### config.mk
export PLATFORM = ihp-sg13g2
export DESIGN_NAME = contador_generico
export DESIGN_NICKNAME = d
export VERILOG_FILES = /design/src/rtl/contador_pkg.sv /design/src/rtl/contador_generico_chk.sv /design/src/rtl/contador_generico_prox.sv /design/src/rtl/contador_generico.sv
export SDC_FILE = /design/constraint.sdc
export NUM_CORES = 1
export LEC_CHECK = 0
export BUFFER_PORTS_ARGS = -buffer_cell sg13g2_buf_2
export CORE_MARGIN = 18
export CORE_UTILIZATION = 60
export DETAILED_ROUTE_END_ITERATION = 8
export PLACE_DENSITY = 0.86
export SYNTH_ARGS = -nofsm -noshare
export SYNTH_HDL_FRONTEND = slang
export SYNTH_SLANG_ARGS = --single-unit
### constraint.sdc
create_clock -name clk -period 4.3 [get_ports clk]
set_clock_uncertainty 0.05 [all_clocks]
set_input_delay 0.43 -clock clk [delete_from_list [all_inputs] [get_ports clk]]
set_output_delay 0.43 -clock clk [all_outputs]
set_load 0.01 [all_outputs]
### src/rtl/contador_pkg.sv
// Shared encodings and defaults for the generic up/down counter.
// Used by contador_generico and contador_generico_prox.
package contador_pkg;

  localparam logic MODO_WRAP = 1'b0;
  localparam logic MODO_SAT  = 1'b1;

  localparam int unsigned RESET_VAL_DEF = 32'd106;

  typedef enum logic [1:0] {
    DIR_HOLD = 2'b00,
    DIR_DOWN = 2'b01,
    DIR_UP   = 2'b10,
    DIR_BOTH = 2'b11
  } direcao_e;

endpackage

### src/rtl/contador_generico_chk.sv
// Simulation checker: flags an illegal step size whenever it is actually used.
module contador_generico_chk #(
  parameter int               WIDTH   = 8,
  parameter logic [WIDTH-1:0] MIN_VAL = {WIDTH{1'b0}},
  parameter logic [WIDTH-1:0] MAX_VAL = {WIDTH{1'b1}}
) (
  input logic             clk,
  input logic             rst,
  input logic             habilitar,
  input logic             acrescer,
  input logic             decrecer,
  input logic             carregar,
  input logic [WIDTH-1:0] passo
);

  localparam logic [WIDTH-1:0] PASSO_MAX = MAX_VAL - MIN_VAL;

  a_passo_legal: assert property (@(posedge clk) disable iff (rst)
    (!carregar && habilitar && (acrescer != decrecer)) |-> (passo <= PASSO_MAX));

endmodule

### src/rtl/contador_generico_prox.sv
// Next-value logic: load clamp, step, range reduction/saturation and overflow flag.
// Saturation is built only when CONTADOR_GENERICO_SAT_EN is defined.
module contador_generico_prox
  import contador_pkg::*;
#(
  parameter int              WIDTH   = 8,
  parameter logic [WIDTH-1:0] MIN_VAL = {WIDTH{1'b0}},
  parameter logic [WIDTH-1:0] MAX_VAL = {WIDTH{1'b1}}
) (
  input  logic [WIDTH-1:0] saida,
  input  logic             habilitar,
  input  logic             acrescer,
  input  logic             decrecer,
  input  logic [WIDTH-1:0] passo,
  input  logic             modo_sat,
  input  logic             carregar,
  input  logic [WIDTH-1:0] valor_carga,
  output logic [WIDTH-1:0] prox_val,
  output logic             prox_ovf
);

  localparam logic [WIDTH:0] MIN_EXT   = {1'b0, MIN_VAL};
  localparam logic [WIDTH:0] MAX_EXT   = {1'b0, MAX_VAL};
  localparam logic [WIDTH:0] RANGE_EXT = MAX_EXT - MIN_EXT + {{WIDTH{1'b0}}, 1'b1};

  logic [WIDTH:0] saida_ext_s;
  logic [WIDTH:0] passo_ext_s;
  logic [WIDTH:0] carga_ext_s;
  logic [WIDTH:0] folga_sup_s;
  logic [WIDTH:0] folga_inf_s;
  logic [WIDTH:0] soma_s;
  logic [WIDTH:0] dif_s;
  logic [WIDTH:0] wrap_up_s;
  logic [WIDTH:0] wrap_dn_s;
  logic [WIDTH:0] prox_ext_s;
  logic           sat_s;
  direcao_e       dir_s;
  logic           unused_msb_s;

  assign dir_s = direcao_e'({acrescer, decrecer});

  // One extra bit keeps every intermediate free of a modulo-2**WIDTH wrap.
  always_comb begin
    saida_ext_s = {1'b0, saida};
    passo_ext_s = {1'b0, passo};
    carga_ext_s = {1'b0, valor_carga};
    folga_sup_s = MAX_EXT - saida_ext_s;
    folga_inf_s = saida_ext_s - MIN_EXT;
    soma_s      = saida_ext_s + passo_ext_s;
    dif_s       = saida_ext_s - passo_ext_s;
    wrap_up_s   = soma_s - RANGE_EXT;
    wrap_dn_s   = saida_ext_s + RANGE_EXT - passo_ext_s;
  end

`ifdef CONTADOR_GENERICO_SAT_EN
  assign sat_s = (modo_sat == MODO_SAT);
`else
  logic unused_modo_s;
  assign unused_modo_s = modo_sat;
  assign sat_s         = MODO_WRAP;
`endif

  // Priority: load, then a single-direction step; anything else holds.
  always_comb begin
    prox_ext_s = saida_ext_s;
    prox_ovf   = 1'b0;
    if (carregar) begin
      if (carga_ext_s < MIN_EXT) begin
        prox_ext_s = MIN_EXT;
      end else if (carga_ext_s > MAX_EXT) begin
        prox_ext_s = MAX_EXT;
      end else begin
        prox_ext_s = carga_ext_s;
      end
    end else if (habilitar && (passo != {WIDTH{1'b0}})) begin
      case (dir_s)
        DIR_UP: begin
          if (passo_ext_s > folga_sup_s) begin
            prox_ovf = 1'b1;
`ifdef CONTADOR_GENERICO_SAT_EN
            if (sat_s) begin
              prox_ext_s = MAX_EXT;
            end else begin
              prox_ext_s = wrap_up_s;
            end
`else
            prox_ext_s = wrap_up_s;
`endif
          end else begin
            prox_ext_s = soma_s;
          end
        end
        DIR_DOWN: begin
          if (passo_ext_s > folga_inf_s) begin
            prox_ovf = 1'b1;
`ifdef CONTADOR_GENERICO_SAT_EN
            if (sat_s) begin
              prox_ext_s = MIN_EXT;
            end else begin
              prox_ext_s = wrap_dn_s;
            end
`else
            prox_ext_s = wrap_dn_s;
`endif
          end else begin
            prox_ext_s = dif_s;
          end
        end
        default: begin
          prox_ext_s = saida_ext_s;
          prox_ovf   = 1'b0;
        end
      endcase
    end else begin
      prox_ext_s = saida_ext_s;
      prox_ovf   = 1'b0;
    end
  end

  assign prox_val     = prox_ext_s[WIDTH-1:0];
  assign unused_msb_s = prox_ext_s[WIDTH] ^ sat_s;

endmodule

### src/rtl/contador_generico.sv
// Generic bounded up/down counter with wrap or (CONTADOR_GENERICO_SAT_EN) saturate.
// Holds the count and overflow-pulse registers; next-state math is in _prox.
module contador_generico
  import contador_pkg::*;
#(
  parameter int               WIDTH     = 8,
  parameter logic [WIDTH-1:0] MIN_VAL   = {WIDTH{1'b0}},
  parameter logic [WIDTH-1:0] MAX_VAL   = {WIDTH{1'b1}},
  parameter logic [WIDTH-1:0] RESET_VAL = WIDTH'(RESET_VAL_DEF)
) (
  input  logic             clk,
  input  logic             rst,
  input  logic             habilitar,
  input  logic             acrescer,
  input  logic             decrecer,
  input  logic [WIDTH-1:0] passo,
  input  logic             modo_sat,
  input  logic             carregar,
  input  logic [WIDTH-1:0] valor_carga,
  output logic [WIDTH-1:0] saida,
  output logic             no_max,
  output logic             no_min,
  output logic             transbordo
);

  logic [WIDTH-1:0] saida_r;
  logic             transbordo_r;
  logic [WIDTH-1:0] prox_val_s;
  logic             prox_ovf_s;

  contador_generico_prox #(
    .WIDTH  (WIDTH),
    .MIN_VAL(MIN_VAL),
    .MAX_VAL(MAX_VAL)
  ) u_prox (
    .saida      (saida_r),
    .habilitar  (habilitar),
    .acrescer   (acrescer),
    .decrecer   (decrecer),
    .passo      (passo),
    .modo_sat   (modo_sat),
    .carregar   (carregar),
    .valor_carga(valor_carga),
    .prox_val   (prox_val_s),
    .prox_ovf   (prox_ovf_s)
  );

  contador_generico_chk #(
    .WIDTH  (WIDTH),
    .MIN_VAL(MIN_VAL),
    .MAX_VAL(MAX_VAL)
  ) u_chk (
    .clk      (clk),
    .rst      (rst),
    .habilitar(habilitar),
    .acrescer (acrescer),
    .decrecer (decrecer),
    .carregar (carregar),
    .passo    (passo)
  );

  // Count and overflow-pulse registers; reset discards any pending update.
  always_ff @(posedge clk) begin
    if (rst) begin
      saida_r      <= RESET_VAL;
      transbordo_r <= 1'b0;
    end else begin
      saida_r      <= prox_val_s;
      transbordo_r <= prox_ovf_s;
    end
  end

  assign saida      = saida_r;
  assign transbordo = transbordo_r;
  assign no_max     = (saida_r == MAX_VAL);
  assign no_min     = (saida_r == MIN_VAL);

endmodule

# == After elaboration in Yosys (flattened, before gate mapping) ==
# Cells that the tools add are included.
# classes
addsub,6
mul,0
div_mod_pow,0
n_lt_le_gt_ge,3
n_eq_ne,3
shifts,0
mux,9
bitwise,1
n_reduce_logical,7
# ops
operator,count
two-way mux 8 bit,5
case mux 8 bit (2 select lines),1
subtractor 8 bit,2
> comparator 8 x 9 -> 1 bit,1
"subtractor 8 x 8 -> 9 bit, first input constant",1
"adder 8 x 1 -> 8 bit, second input constant",1
adder 8 bit,1
"equality test 8 bit, second input constant",1
> comparator 8 bit,1
"> comparator 8 bit, second input constant",1
logical NOT 8 bit,1
nonzero test 8 bit,1
"subtractor 8 x 1 -> 8 bit, second input constant",1
nonzero test 3 bit,1
OR reduction 3 bit,1
"equality test 2 x 1 -> 1 bit, second input constant",1
"equality test 2 bit, second input constant",1
two-way mux 1 bit,2
case mux 1 bit (2 select lines),1
AND reduction 2 bit,1
nonzero test 2 bit,1
logical AND 1 bit,1
NOT 1 bit,1
# totals
reg_bits,9
latchBits,0
ram_bits,0
rom_bits,0
out_inout_bits,11
wordCells,31
memories,0

# == Depth between registers and ports, before layout ==
# Gate-level depths: netlist (run 1).
# logic_depth
ltp_word,6
depth_mapped,10
depth_no_buf,8

# == Modules after synthesis ==
# From an unflattened synthesis (run 1), not the netlist that was laid out.
# unflattened
cells_unflattened,202
hier_area_um2,2403.7
# by_module_without_submodules
mod,n_inst,cells_each,area_each_um2
contador_generico_prox,1,177,1792.3
contador_generico,1,25,611.5

# == Worst setup path after synthesis (run 1) ==
# No wires, ideal clock.
# synth_path
path_kind,input to register
from,input passo[1]
to,register saida_r[5] (netlist: saida[5])
t_arrival_ps,1527
t_required_ps,4123
slack_ps,2595
path_stages,9
path_cell_list,buf_16 -> nand2b_1 -> a221oi_1 -> o21ai_1 -> a221oi_1 -> a21o_1 -> nand4_1 -> xnor2_1 -> a22oi_1
# synth_via
elab_chain_len,6
elab_cells_between_ends,15
cone_classes,add/sub (4); order compare (2); mux (5); reduce/logical (4)
# synth_lines
item,line,source
start: declaration,contador_generico.sv:16,"input logic [WIDTH-1:0] passo,"
adder 8 bit,contador_generico_prox.sv:49,soma_s = saida_ext_s + passo_ext_s;
subtractor 8 x 1 -> 8 bit,contador_generico_prox.sv:51,wrap_up_s = soma_s - RANGE_EXT;
two-way mux 8 bit,contador_generico_prox.sv:78,if (passo_ext_s > folga_sup_s) begin
case mux 8 bit (2 select lines),contador_generico_prox.sv:76,case (dir_s)
two-way mux 8 bit,contador_generico_prox.sv:75,end else if (habilitar && (passo != {WIDTH{1'b0}})) begin
two-way mux 8 bit,contador_generico_prox.sv:67,if (carregar) begin
end signal: assignment,contador_generico.sv:68,saida_r <= prox_val_s;
end: declaration,contador_generico.sv:26,logic [WIDTH-1:0] saida_r;
# Several ways; a longest one is shown, not always the timed one. The select of a mux whose other input is x is not followed.
# A chain may end at the register's enable or synchronous reset.

# == Worst setup path in the final report (run 1) ==
# layout_path
from,input acrescer
to,register saida_r[7] (netlist: saida[7])
# layout_via
elab_chain_len,4
elab_cells_between_ends,7
cone_classes,eq/ne (2); mux (3); reduce/logical (2)
# layout_lines
item,line,source
start: declaration,contador_generico.sv:14,"input logic acrescer,"
equality test 2 x 1 -> 1 bit / equality test 2 bit (equally long branches),contador_generico_prox.sv:76,
case mux 8 bit (2 select lines),contador_generico_prox.sv:76,
two-way mux 8 bit,contador_generico_prox.sv:75,
two-way mux 8 bit,contador_generico_prox.sv:67,
# Several ways; a longest one is shown, not always the timed one. The select of a mux whose other input is x is not followed.

==> out/qor.yml, run 1 <==
fin_nets: 284
cp.required_ns: 4.29
whs_path_depth: 2
first_iter_violations: 109
dieArea_um2: 10000
power_leakage_nw: 79.1
fin_worst_hold_slack_ns: 0.330
route.vias.total: 1630
cts_buffer_depth: 2
cts_setup_buffers: 0
syn_avg_cell_area_um2: 11.4
fin_crit_ns: 1.97
worstSetupStartpointType: "input pin"
synth_warnings: 1
endpoint_kind: "flop"
run_status: "finished, final reports clean"
yosysSeqAreaShare_pct: 17.8
cts_buffers: 3
critical_path_class: "input pin to flop"
synth-xor-area-share_pct: 8.81
die_x_um: 100
grt_use_total_pct: 7.97
grt_pass1_wl_um: 8810
cts_hold_buf: 0
netlist_area_um2: 2470
cts_tree: "built"
clock.fmax_mhz: 508
synth_top_cells_by_area: "dfrbpq_1, xnor2_1, nor2_1, nand2_1, o21ai_1"
rsz0062_at_grt: "no"
dp_hpwl_um: 4500
final-setup-viol-count: 0
power-per-cell-area_nw_per_um2: 89.8
grt_use_metal2_pct: 21.1
hp-class: "flop to flop"
r2r_cells: 9
area_growth_pct: 12.2
vdd_drop_max_uv: 918
grt_pass1_vias: 1503
routed_wl_um: 5450
io_pins: 34
drc_errors: 0
drive_above_1_share_pct: 13.8
gr-total-overflow: 0
via_per_inst: 6.27
drv_cap: 0
drtAntennaViolNets: 0
tightestPinTransition_ns: 0.375
antenna_found_initial: 0
timing.final.crit_share_pct: 45.7
port_buffers: 32
yosys.area.top_type: "dfrbpq_1"
root_buffer: "buf_2"
fanout_violations: 0
crit_arrival_ns: 1.96
yosys.area_share.simple_pct: 36.7
metal3_usage_pct: 11.6
core_um2: 3860
avgRoutedWirePerCell_um: 21.0
synth_cell_types: 29
power_uw: 249
rows: 16
synth_mux_area_share_pct: 2.94
start_util_pct: 64.0
grtUsagemetal4_pct: 0.398
clock_latency_ns: 0.16
cts_resized: 0
grt_max_degree: 9
diodes: 0
h-tree-depth: 1
synth_compound_area_share_pct: 21.4
synth_comb_area_leader: "simple AND/OR/NAND/NOR gates"
cts.sinks: 9
drv_slew: 0
nWellTaps: 0
cp_max_fo: 8
finalSetupTns_ns: 0
synthFlopType: "dfrbpq_1"
top_usage_layer: "Metal2"
finalHoldViolations: 0
clkSlewWorstSetupHoldPaths_ns: 0.06
synth_top_area_share_pct: 17.8
place_congestion: 0.504
ys_ff_latch: 9
synthesis.instances: 216
dieHeight_um: 100
relSlewSlack_pct: 85.0
drt_first_pass_iters: 4
[registers in the layout (all words and copies together) (netlist names)]
signal and flops:
saida 8, transbordo 1
[stage by stage]
stage / instances / worst slack (ns) / instance area (µm²) / util, %
2_1_floorplan: 224 / 2.60 / 2530 / -
3_3_place_gp: 256 / 2.17 / 2740 / 71.0
3_5_place_dp: 256 / 2.17 / 2740 / 71.0
4_1_cts: 260 / 2.34 / 2770 / 71.8
5_1_grt: 260 / 2.18 / 2770 / 71.8
6_report: 260 / 2.33 / 2770 / 71.8
[cell usage after synthesis, drive strengths merged, types with 5 or more instances]
library cell and instances:
dfrbpq 9, nor2b 8, xnor2 14, nand2 23
nor4 7, a221oi 9, nand4 10, a21oi 15
a21o 5, a22oi 5, o21ai 16, nand3 7
buf 17, inv 17, nand2b 9, nor2 24
nor3 6
[cell type report]
cell class	count	area [µm²]
clock buffers	3	27.2
clock inverters	1	5.44
fillers	207	1090
inverters	17	92.5
multi-input cells	172	1730
flip-flops and latches	9	441
tie cells	9	65.3
repair buffers	49	414
[critical path: stages]
cell and delay (ns):
buf_2 0.07, nand2b_1 0.22, a221oi_1 0.35, buf_1 0.21
inv_1 0.12, nor3_1 0.14, inv_1 0.08, or3_1 0.16
mux2_1 0.12, a21oi_1 0.06
[cell families after synthesis]
| kind of cell | after synthesis |
|---|---|
| simple gates | 103 |
| xor+xnor | 15 |
| flops | 9 |
| buf+inv | 34 |
| mux | 4 |
| other cells | 1 |
| compound gates | 50 |
[power by group]
group          internal [mW]  total (mW)  switching, mW
logic                 0.0403      0.0949         0.0546
clock network         0.0146      0.0338         0.0191
registers              0.116       0.120        0.00440
total                  0.171       0.249         0.0781
[cell usage in the layout (no fill, tap or decap)]
cell type,count
dfrbpq_1,9
a221oi_1,9
tiehi,9
and3_1,1
a21o_1,5
xnor2_1,14
nand3_1,7
or3_1,3
and2_1,2
xor2_1,1
nand4_1,10
a21oi_1,15
nor2_1,24
nand2b_1,9
o21ai_1,16
and4_1,2
a22oi_1,5
nor2b_1,8
nor3_1,6
nor4_1,7
buf_2,35
or2_2,1
buf_1,17
mux2_1,4
nand2_1,23
inv_1,18
[per-layer routing]
layer,vias to the layer above,share of wire (%),wire [µm]
Metal1,835,-,-
Metal2,702,49,2660
Metal3,93,42,2290
Metal4,0,9.2,504
Metal5,-,0,0
[path summary, 6_finish.rpt]
check                        startpoint                    end  slack, ns
setup / recovery               acrescer  saida[7]$_SDFFE_PP0P_       2.33
hold / removal    saida[5]$_SDFFE_PP1P_  saida[5]$_SDFFE_PP1P_       0.33
setup reg to reg  saida[1]$_SDFFE_PP1P_  saida[5]$_SDFFE_PP1P_       2.54
hold reg to reg   saida[5]$_SDFFE_PP1P_  saida[5]$_SDFFE_PP1P_       0.33
Power figures use the tool's default switching activity.
==> run 2, diff against run 1 <==
--- a/config.mk
+++ b/config.mk
@@ -5,11 +5,12 @@
 export SDC_FILE = /design/constraint.sdc
 export NUM_CORES = 1
 export LEC_CHECK = 0
+export ABC_AREA = 1
 export BUFFER_PORTS_ARGS = -buffer_cell sg13g2_buf_2
-export CORE_MARGIN = 18
-export CORE_UTILIZATION = 60
+export CORE_AREA = 18 18 81 84
 export DETAILED_ROUTE_END_ITERATION = 8
-export PLACE_DENSITY = 0.86
+export DIE_AREA = 0 0 99 102
+export PLACE_DENSITY = 0.75
 export SYNTH_ARGS = -nofsm -noshare
 export SYNTH_HDL_FRONTEND = slang
 export SYNTH_SLANG_ARGS = --single-unit
==> constraint.sdc (replaced) <==
create_clock -name clk -period 1.6 [get_ports clk]
set_clock_uncertainty 0.05 [all_clocks]
set_input_delay 0.16 -clock clk [delete_from_list [all_inputs] [get_ports clk]]
set_output_delay 0.16 -clock clk [all_outputs]
set_load 0.01 [all_outputs]
==> run 2 against run 1 <==
Routed wire length shrank 21%. Area after synthesis down 27%. Die area increased by 0.63%. Via count shrank 25%. Non-clock buffer count shrank 12. Core utilization shrank 16 points. Cell count is 17% lower. Global-route usage is 1.6 points lower. Synthesized cell count fell by 23%. Combinational power increased by 110%. Clock power grew to 2.6 times the previous value.
==> out/qor.yml, run 2 <==
run_status: "finished, final reports clean"  # unchanged
synth_common_cells: "inv_1, nor2_1, a21oi_1"  # was nor2_1, nand2_1, inv_1
mostFrequentLayoutCell: "buf_2"  # unchanged
worstSetupStartpointType: "flop"  # was input pin
area_growth_pct: 22.6  # was 12.2%
die_x_um: 99  # was 100 µm
pre_cts_ws_ns: 0.204  # was 2.17 ns
cts_hold_buf: 0  # unchanged
postLayoutCoreUtil_pct: 55.5  # was 71.8%
tightestPinTransition_ns: 0.325  # was 0.375 ns
swShare_pct: 30.2  # was 31.4%
fin_nets: 239  # was 284
path_delay_family: "simple AND/OR/NAND/NOR gates"  # unchanged
drc_errors: 0  # unchanged
antenna_found_initial: 0  # unchanged
avgRoutedWirePerCell_um: 19.9  # was 21.0 µm
cts_resized: 0  # unchanged
grt_use_total_pct: 6.33  # was 7.97%
largest_reg_flops: 8  # unchanged
synth_top_cells_by_area: "dfrbpq_1, a21oi_1, nand2_2, nor2_1, inv_1"  # was dfrbpq_1, xnor2_1, nor2_1, nand2_1, o21ai_1
timing.final.crit_share_pct: 89.9
crit_slowest_cell: "dfrbpq_1"  # was a221oi_1
drv_slew: 0  # unchanged
drt_first_pass_iters: 4  # unchanged
clkSlewWorstSetupHoldPaths_ns: 0.06  # about the same
power_leakage_nw: 115  # was 79.1 nW
nWellTaps: 0  # unchanged
r2r-start: "saida[2]$_SDFFE_PP0P_"  # was saida[1]$_SDFFE_PP1P_
fin_crit_ns: 1.44
cts_setup_buffers: 0  # unchanged
place_congestion: 0.495  # was 0.504
dp_hpwl_um: 3660  # was 4500 µm
power-per-cell-area_nw_per_um2: 280  # was 89.8 nW/µm²
yosysSeqAreaShare_pct: 24.3  # was 17.8%
hp-start: "rst"  # was saida[5]$_SDFFE_PP1P_
rows: 17  # was 16
yosysMostFrequentCell: "inv_1"  # was nor2_1
via_per_inst: 5.66  # was 6.27
final-setup-viol-count: 0  # unchanged
drv_cap: 0  # unchanged
h-tree-depth: 1  # unchanged
critPathLaunch: "saida[2]$_SDFFE_PP0P_"  # was acrescer
cp_max_fo: 7  # was 8
start_util_pct: 45.3  # was 64.0%
clock.fmax_mhz: 696
grt_max_degree: 9  # unchanged
final_cell_mix: "buf_2, inv_1, nor2_1"  # was buf_2, nor2_1, nand2_1
p_sw_uw: 188  # was 78.1 µW
finalHoldViolations: 0  # unchanged
seqPwrFrac_pct: 53.2  # was 48.3%
synthFlopType: "dfrbpq_1"  # unchanged
first_iter_violations: 92  # was 109
route.vias.total: 1216  # was 1630
synth_cell_types: 23  # was 29
drtAntennaViolNets: 0  # unchanged
worstPathCellList: "nor2_1 -> nor2_2 -> inv_1 -> nor2_1 -> a21oi_1 -> inv_1 -> a21oi_2 -> o21ai_1 -> nand2_1 -> nand3_1 -> nand3_1 -> a21oi_1"  # was buf_2 -> nand2b_1 -> a221oi_1 -> buf_1 -> inv_1 -> nor3_1 -> inv_1 -> or3_1 -> mux2_1 -> a21oi_1
root_buffer: "buf_2"  # unchanged
core_um2: 4010  # was 3860 µm²
syn_avg_cell_area_um2: 10.9  # was 11.4 µm²
pwr-share-comb_pct: 32.6  # was 38.1%
dieHeight_um: 102  # was 100 µm
crit_arrival_ns: 1.43  # was 1.96 ns
relSlewSlack_pct: 87.0  # was 85.0%
hp-class: "input pin to flop"  # was flop to flop
ys_ff_latch: 9  # unchanged
power_frac_clock_pct: 14.2  # was 13.6%
rsz0062_at_grt: "no"  # unchanged
io_pins: 34  # unchanged
netlist_area_um2: 1820  # was 2470 µm²
dieArea_um2: 10100  # was 10000 µm²
synth_top_area_share_pct: 24.3  # was 17.8%
synth_warnings: 1  # unchanged
setup_ws_ns: 0.162  # was 2.33 ns
vdd_drop_max_uv: 2330  # was 918 µV
critical_path_class: "flop to flop"  # was input pin to flop
drive_above_1_share_pct: 25.1  # was 13.8%
cts_tree: "built"  # unchanged
fanout_violations: 0  # unchanged
critPathMaxStageDelay_ns: 0.27  # was 0.35 ns
endpoint_kind: "flop"  # unchanged
cts_buffer_depth: 2  # unchanged
gr-total-overflow: 0  # unchanged
clock_latency_ns: 0.16  # about the same
cp_num_buf_inv: 2  # was 4
routed_wl_um: 4280  # was 5450 µm
synthesis.instances: 167  # was 216
grt_pass1_wl_um: 7170  # was 8810 µm
cts.sinks: 9  # unchanged
port_buffers: 32  # unchanged
cp.required_ns: 1.59  # was 4.29 ns
diodes: 0  # unchanged
grt_pass1_vias: 1194  # was 1503
cts_buffers: 3  # unchanged
finalSetupTns_ns: 0  # unchanged
p_int_uw: 434  # was 171 µW
yosys.area.top_type: "dfrbpq_1"  # unchanged
## run 2: cell types whose count changed after synthesis, sizes merged, moves of 4 or more
| cell | previous run | this run |
|---|---|---|
| buf | 17 | 1 |
| inv | 17 | 27 |
| nand2 | 23 | 32 |
| xnor2 | 14 | 5 |
| nand4 | 10 | 2 |
| a221oi | 9 | 3 |
| nor2b | 8 | 2 |
| nor3 | 6 | 0 |
| a21oi | 15 | 20 |
| a21o | 5 | 1 |
| mux2 | 4 | 0 |
## run 2: per-layer routing
metal   vias to the layer above  track usage, %  wire length, µm
Metal4                        0           0.517              179
Metal1                      644               -                -
Metal3                       44            9.07             1720
Metal2                      528            16.5             2380
Metal5                        -               0                0
## run 2: area by class of cell
cell class	instances	area, µm²
fill	268	1780
multi-input combinational	129	1210
sequential	9	441
timing repair buffer	37	327
inverter	27	151
tie	9	65.3
clock buffer	3	27.2
clock inverter	1	5.44
## run 2: worst paths after layout
| check | endpoint | slack [ns] | cells past startpoint |
|---|---|---|---|
| setup reg to reg | saida[7]$_SDFFE_PP0P_ | 0.16 | 12 |
| hold / removal | saida[7]$_SDFFE_PP0P_ | 0.08 | 2 |
| setup / recovery | saida[7]$_SDFFE_PP0P_ | 0.16 | 12 |
| hold reg to reg | saida[7]$_SDFFE_PP0P_ | 0.39 | 2 |
## run 2: logic make-up after synthesis
group / Yosys count / synth area share, %
other: 1 / 0.400
AO/OA/AOI/OAI: 44 / 23.9
flip-flops: 9 / 24.3
buffers and inverters: 28 / 8.69
XOR/XNOR: 6 / 4.80
AND/OR/NAND/NOR: 79 / 38.0
## run 2: power by group through the flow
stage	Clock (mW)	Sequential (mW)	Combinational, mW
floorplan	0	0.334	0.131
global placement	0	0.333	0.197
detailed placement	0	0.335	0.201
CTS	0.0901	0.331	0.202
global route	0.104	0.333	0.230
finish	0.0884	0.331	0.203
## run 2: stage by stage
step	hold WS (ns)	cells	power [mW]	area, µm²
5_1_grt	0.0620	215	0.667	2230
3_5_place_dp	0.248	211	0.537	2190
6_report	0.0787	215	0.623	2230
3_3_place_gp	0.248	211	0.530	2190
4_1_cts	0.0794	215	0.623	2230
2_1_floorplan	0.163	175	0.465	1870
==> run 3, diff against run 2 <==
--- a/config.mk
+++ b/config.mk
@@ -7,10 +7,9 @@
 export LEC_CHECK = 0
 export ABC_AREA = 1
 export BUFFER_PORTS_ARGS = -buffer_cell sg13g2_buf_2
-export CORE_AREA = 18 18 81 84
+export CORE_MARGIN = 18
+export CORE_UTILIZATION = 30
 export DETAILED_ROUTE_END_ITERATION = 8
-export DIE_AREA = 0 0 99 102
-export PLACE_DENSITY = 0.75
 export SYNTH_ARGS = -nofsm -noshare
 export SYNTH_HDL_FRONTEND = slang
 export SYNTH_SLANG_ARGS = --single-unit
==> run 3 against run 2 <==
Flip-flop and latch count did not move. Critical path depth shrank 2. Sequential power about the same. Cell area up 1.4%. Via count fell by 1.3%. Maximum frequency rose by 3.0%. Largest cell class unchanged.
==> out/qor.yml, run 3 (synthesis results as in run 2) <==
clock.fmax_mhz: 716  # was 696 MHz
cp_max_fo: 7  # unchanged
run_status: "finished, final reports clean"  # unchanged
cts_setup_buffers: 0  # unchanged
cts_buffer_depth: 2  # unchanged
rrSetupSlack_ns: 0.20  # was 0.16 ns
hp-class: "input pin to flop"  # unchanged
drive_above_1_share_pct: 24.9  # was 25.1%
fin_nets: 241  # was 239
fanout_violations: 0  # unchanged
place_inst: 213  # was 211
cts_resized: 0  # unchanged
avgRoutedWirePerCell_um: 19.8  # was 19.9 µm
mostFrequentLayoutCell: "buf_2"  # unchanged
die_x_um: 114  # was 99 µm
drv_slew: 0  # unchanged
worstPathCellList: "nor2_1 -> nor2_1 -> inv_1 -> nor2_1 -> a21oi_2 -> o21ai_1 -> nand2_1 -> nand3_1 -> nand3_1 -> a21oi_1"  # was nor2_1 -> nor2_2 -> inv_1 -> nor2_1 -> a21oi_1 -> inv_1 -> a21oi_2 -> o21ai_1 -> nand2_1 -> nand3_1 -> nand3_1 -> a21oi_1
h-tree-depth: 1  # unchanged
core_um2: 5840  # was 4010 µm²
drtAntennaViolNets: 0  # unchanged
setup_ws_ns: 0.204  # was 0.162 ns
cts_hold_buf: 0  # unchanged
r2r_cells: 10  # was 12
vdd_drop_max_uv: 3380  # was 2330 µV
route.vias.total: 1200  # was 1216
pre_cts_ws_ns: 0.231  # was 0.204 ns
diodes: 0  # unchanged
largest_reg_flops: 8  # unchanged
cts_tree: "built"  # unchanged
clock_latency_ns: 0.16  # about the same
finalSetupTns_ns: 0  # unchanged
via_per_inst: 5.53  # was 5.66
drc_errors: 0  # unchanged
gr-total-overflow: 0  # unchanged
power-per-cell-area_nw_per_um2: 291  # was 280 nW/µm²
r2r-start: "saida[4]$_SDFFE_PP0P_"  # was saida[2]$_SDFFE_PP0P_
start_util_pct: 31.1  # was 45.3%
power_uw: 656  # was 623 µW
area_growth_pct: 24.3  # was 22.6%
crit_arrival_ns: 1.39  # was 1.43 ns
drv_cap: 0  # unchanged
postLayoutCoreUtil_pct: 38.6  # was 55.5%
grt_pass1_wl_um: 7080  # was 7170 µm
crit_slowest_cell: "dfrbpq_1"  # unchanged
cts.sinks: 9  # unchanged
fin_crit_ns: 1.40  # was 1.44 ns
post-route-cell-area_um2: 2260  # was 2230 µm²
placed_area_um2: 2210  # was 2190 µm²
dieHeight_um: 114  # was 102 µm
nFillCells: 407  # was 268
cp.required_ns: 1.59  # about the same
routed_wl_um: 4310  # was 4280 µm
relSlewSlack_pct: 87.4  # was 87.0%
io_pins: 34  # unchanged
dp_hpwl_um: 3750  # was 3660 µm
drt_first_pass_iters: 4  # unchanged
final_cell_mix: "buf_2, inv_1, nor2_1"  # unchanged
critical_path_class: "flop to flop"  # unchanged
grt_pass1_vias: 1256  # was 1194
hp-start: "rst"  # unchanged
nWellTaps: 0  # unchanged
port_buffers: 32  # unchanged
grt_use_total_pct: 4.85  # was 6.33%
dieArea_um2: 13000  # was 10100 µm²
first_iter_violations: 85  # was 92
layout.cells.non_filler: 217  # was 215
finalHoldViolations: 0  # unchanged
r2r_end: "saida[7]$_SDFFE_PP0P_"  # unchanged
worstSetupStartpointType: "flop"  # unchanged
power_leakage_nw: 229  # was 115 nW
grt_max_degree: 9  # unchanged
rsz0062_at_grt: "no"  # unchanged
antenna_found_initial: 0  # unchanged
timing.final.crit_share_pct: 87.2  # was 89.9%
rows: 20  # was 17
clkSlewWorstSetupHoldPaths_ns: 0.04  # was 0.06 ns
min_to: "saida[7]$_SDFFE_PP0P_"  # unchanged
fin_worst_hold_slack_ns: 0.0686  # was 0.0787 ns
place_congestion: 0.509  # was 0.495
tightestPinTransition_ns: 0.317  # was 0.325 ns
final-setup-viol-count: 0  # unchanged
cts_buffers: 3  # unchanged
critPathMaxStageDelay_ns: 0.26  # was 0.27 ns
critPathMostFrequentCell: "nor2_1"
root_buffer: "buf_4"  # was buf_2
whs_path_depth: 2  # unchanged
endpoint_kind: "flop"  # unchanged
run 3: changes by cell type in the layout (fill, tap and decap cells not counted):
| cell | before | now |
|---|---|---|
| buf_1 | 5 | 7 |
| buf_4 | 0 | 3 |
| buf_2 | 35 | 32 |
run 3: metal layers:
metal	up-vias	global-route usage (%)	wire length, µm
Metal4	0	0	107
Metal1	653	-	-
Metal3	23	7.68	1860
Metal2	524	12.3	2340
Metal5	-	0	0
run 3: critical path: cells and delay by family, from the launching register on:
family	cells	cell delay, ns
buffers and inverters	1	0.09
AO/OA/AOI/OAI	3	0.26
AND/OR/NAND/NOR	6	0.61
flip-flops	1	0.26
run 3: power by group:
part	total [mW]	internal [mW]	switching, mW
Combinational	0.206	0.0829	0.123
Clock	0.120	0.0705	0.0498
Sequential	0.329	0.315	0.0145
Total	0.656	0.468	0.188
run 3: final cells by class:
cell class / count / area [µm²] / share of cell area (%)
multi-input combinational: 129 / 1210 / 53.6
tie: 9 / 65.3 / 2.89
sequential: 9 / 441 / 19.5
inverter: 27 / 151 / 6.67
clock buffer: 3 / 43.5 / 1.93
timing repair buffer: 39 / 341 / 15.1
clock inverter: 1 / 5.44 / 0.241
run 3: worst max path at each step:
| stage | to | from | slack, ns | depth (start not counted) |
|---|---|---|---|---|
| after global placement | saida[7]$_SDFFE_PP0P_ | passo[1] | 0.23 | 18 |
| after floorplan | saida[7]$_SDFFE_PP0P_ | saida[1]$_SDFFE_PP1P_ | 0.30 | 17 |
| after CTS | saida[7]$_SDFFE_PP0P_ | saida[4]$_SDFFE_PP0P_ | 0.22 | 10 |
| after global routing | saida[7]$_SDFFE_PP0P_ | saida[4]$_SDFFE_PP0P_ | 0.06 | 10 |
| final | saida[7]$_SDFFE_PP0P_ | saida[4]$_SDFFE_PP0P_ | 0.20 | 10 |
| after detailed placement | saida[7]$_SDFFE_PP0P_ | passo[1] | 0.23 | 18 |
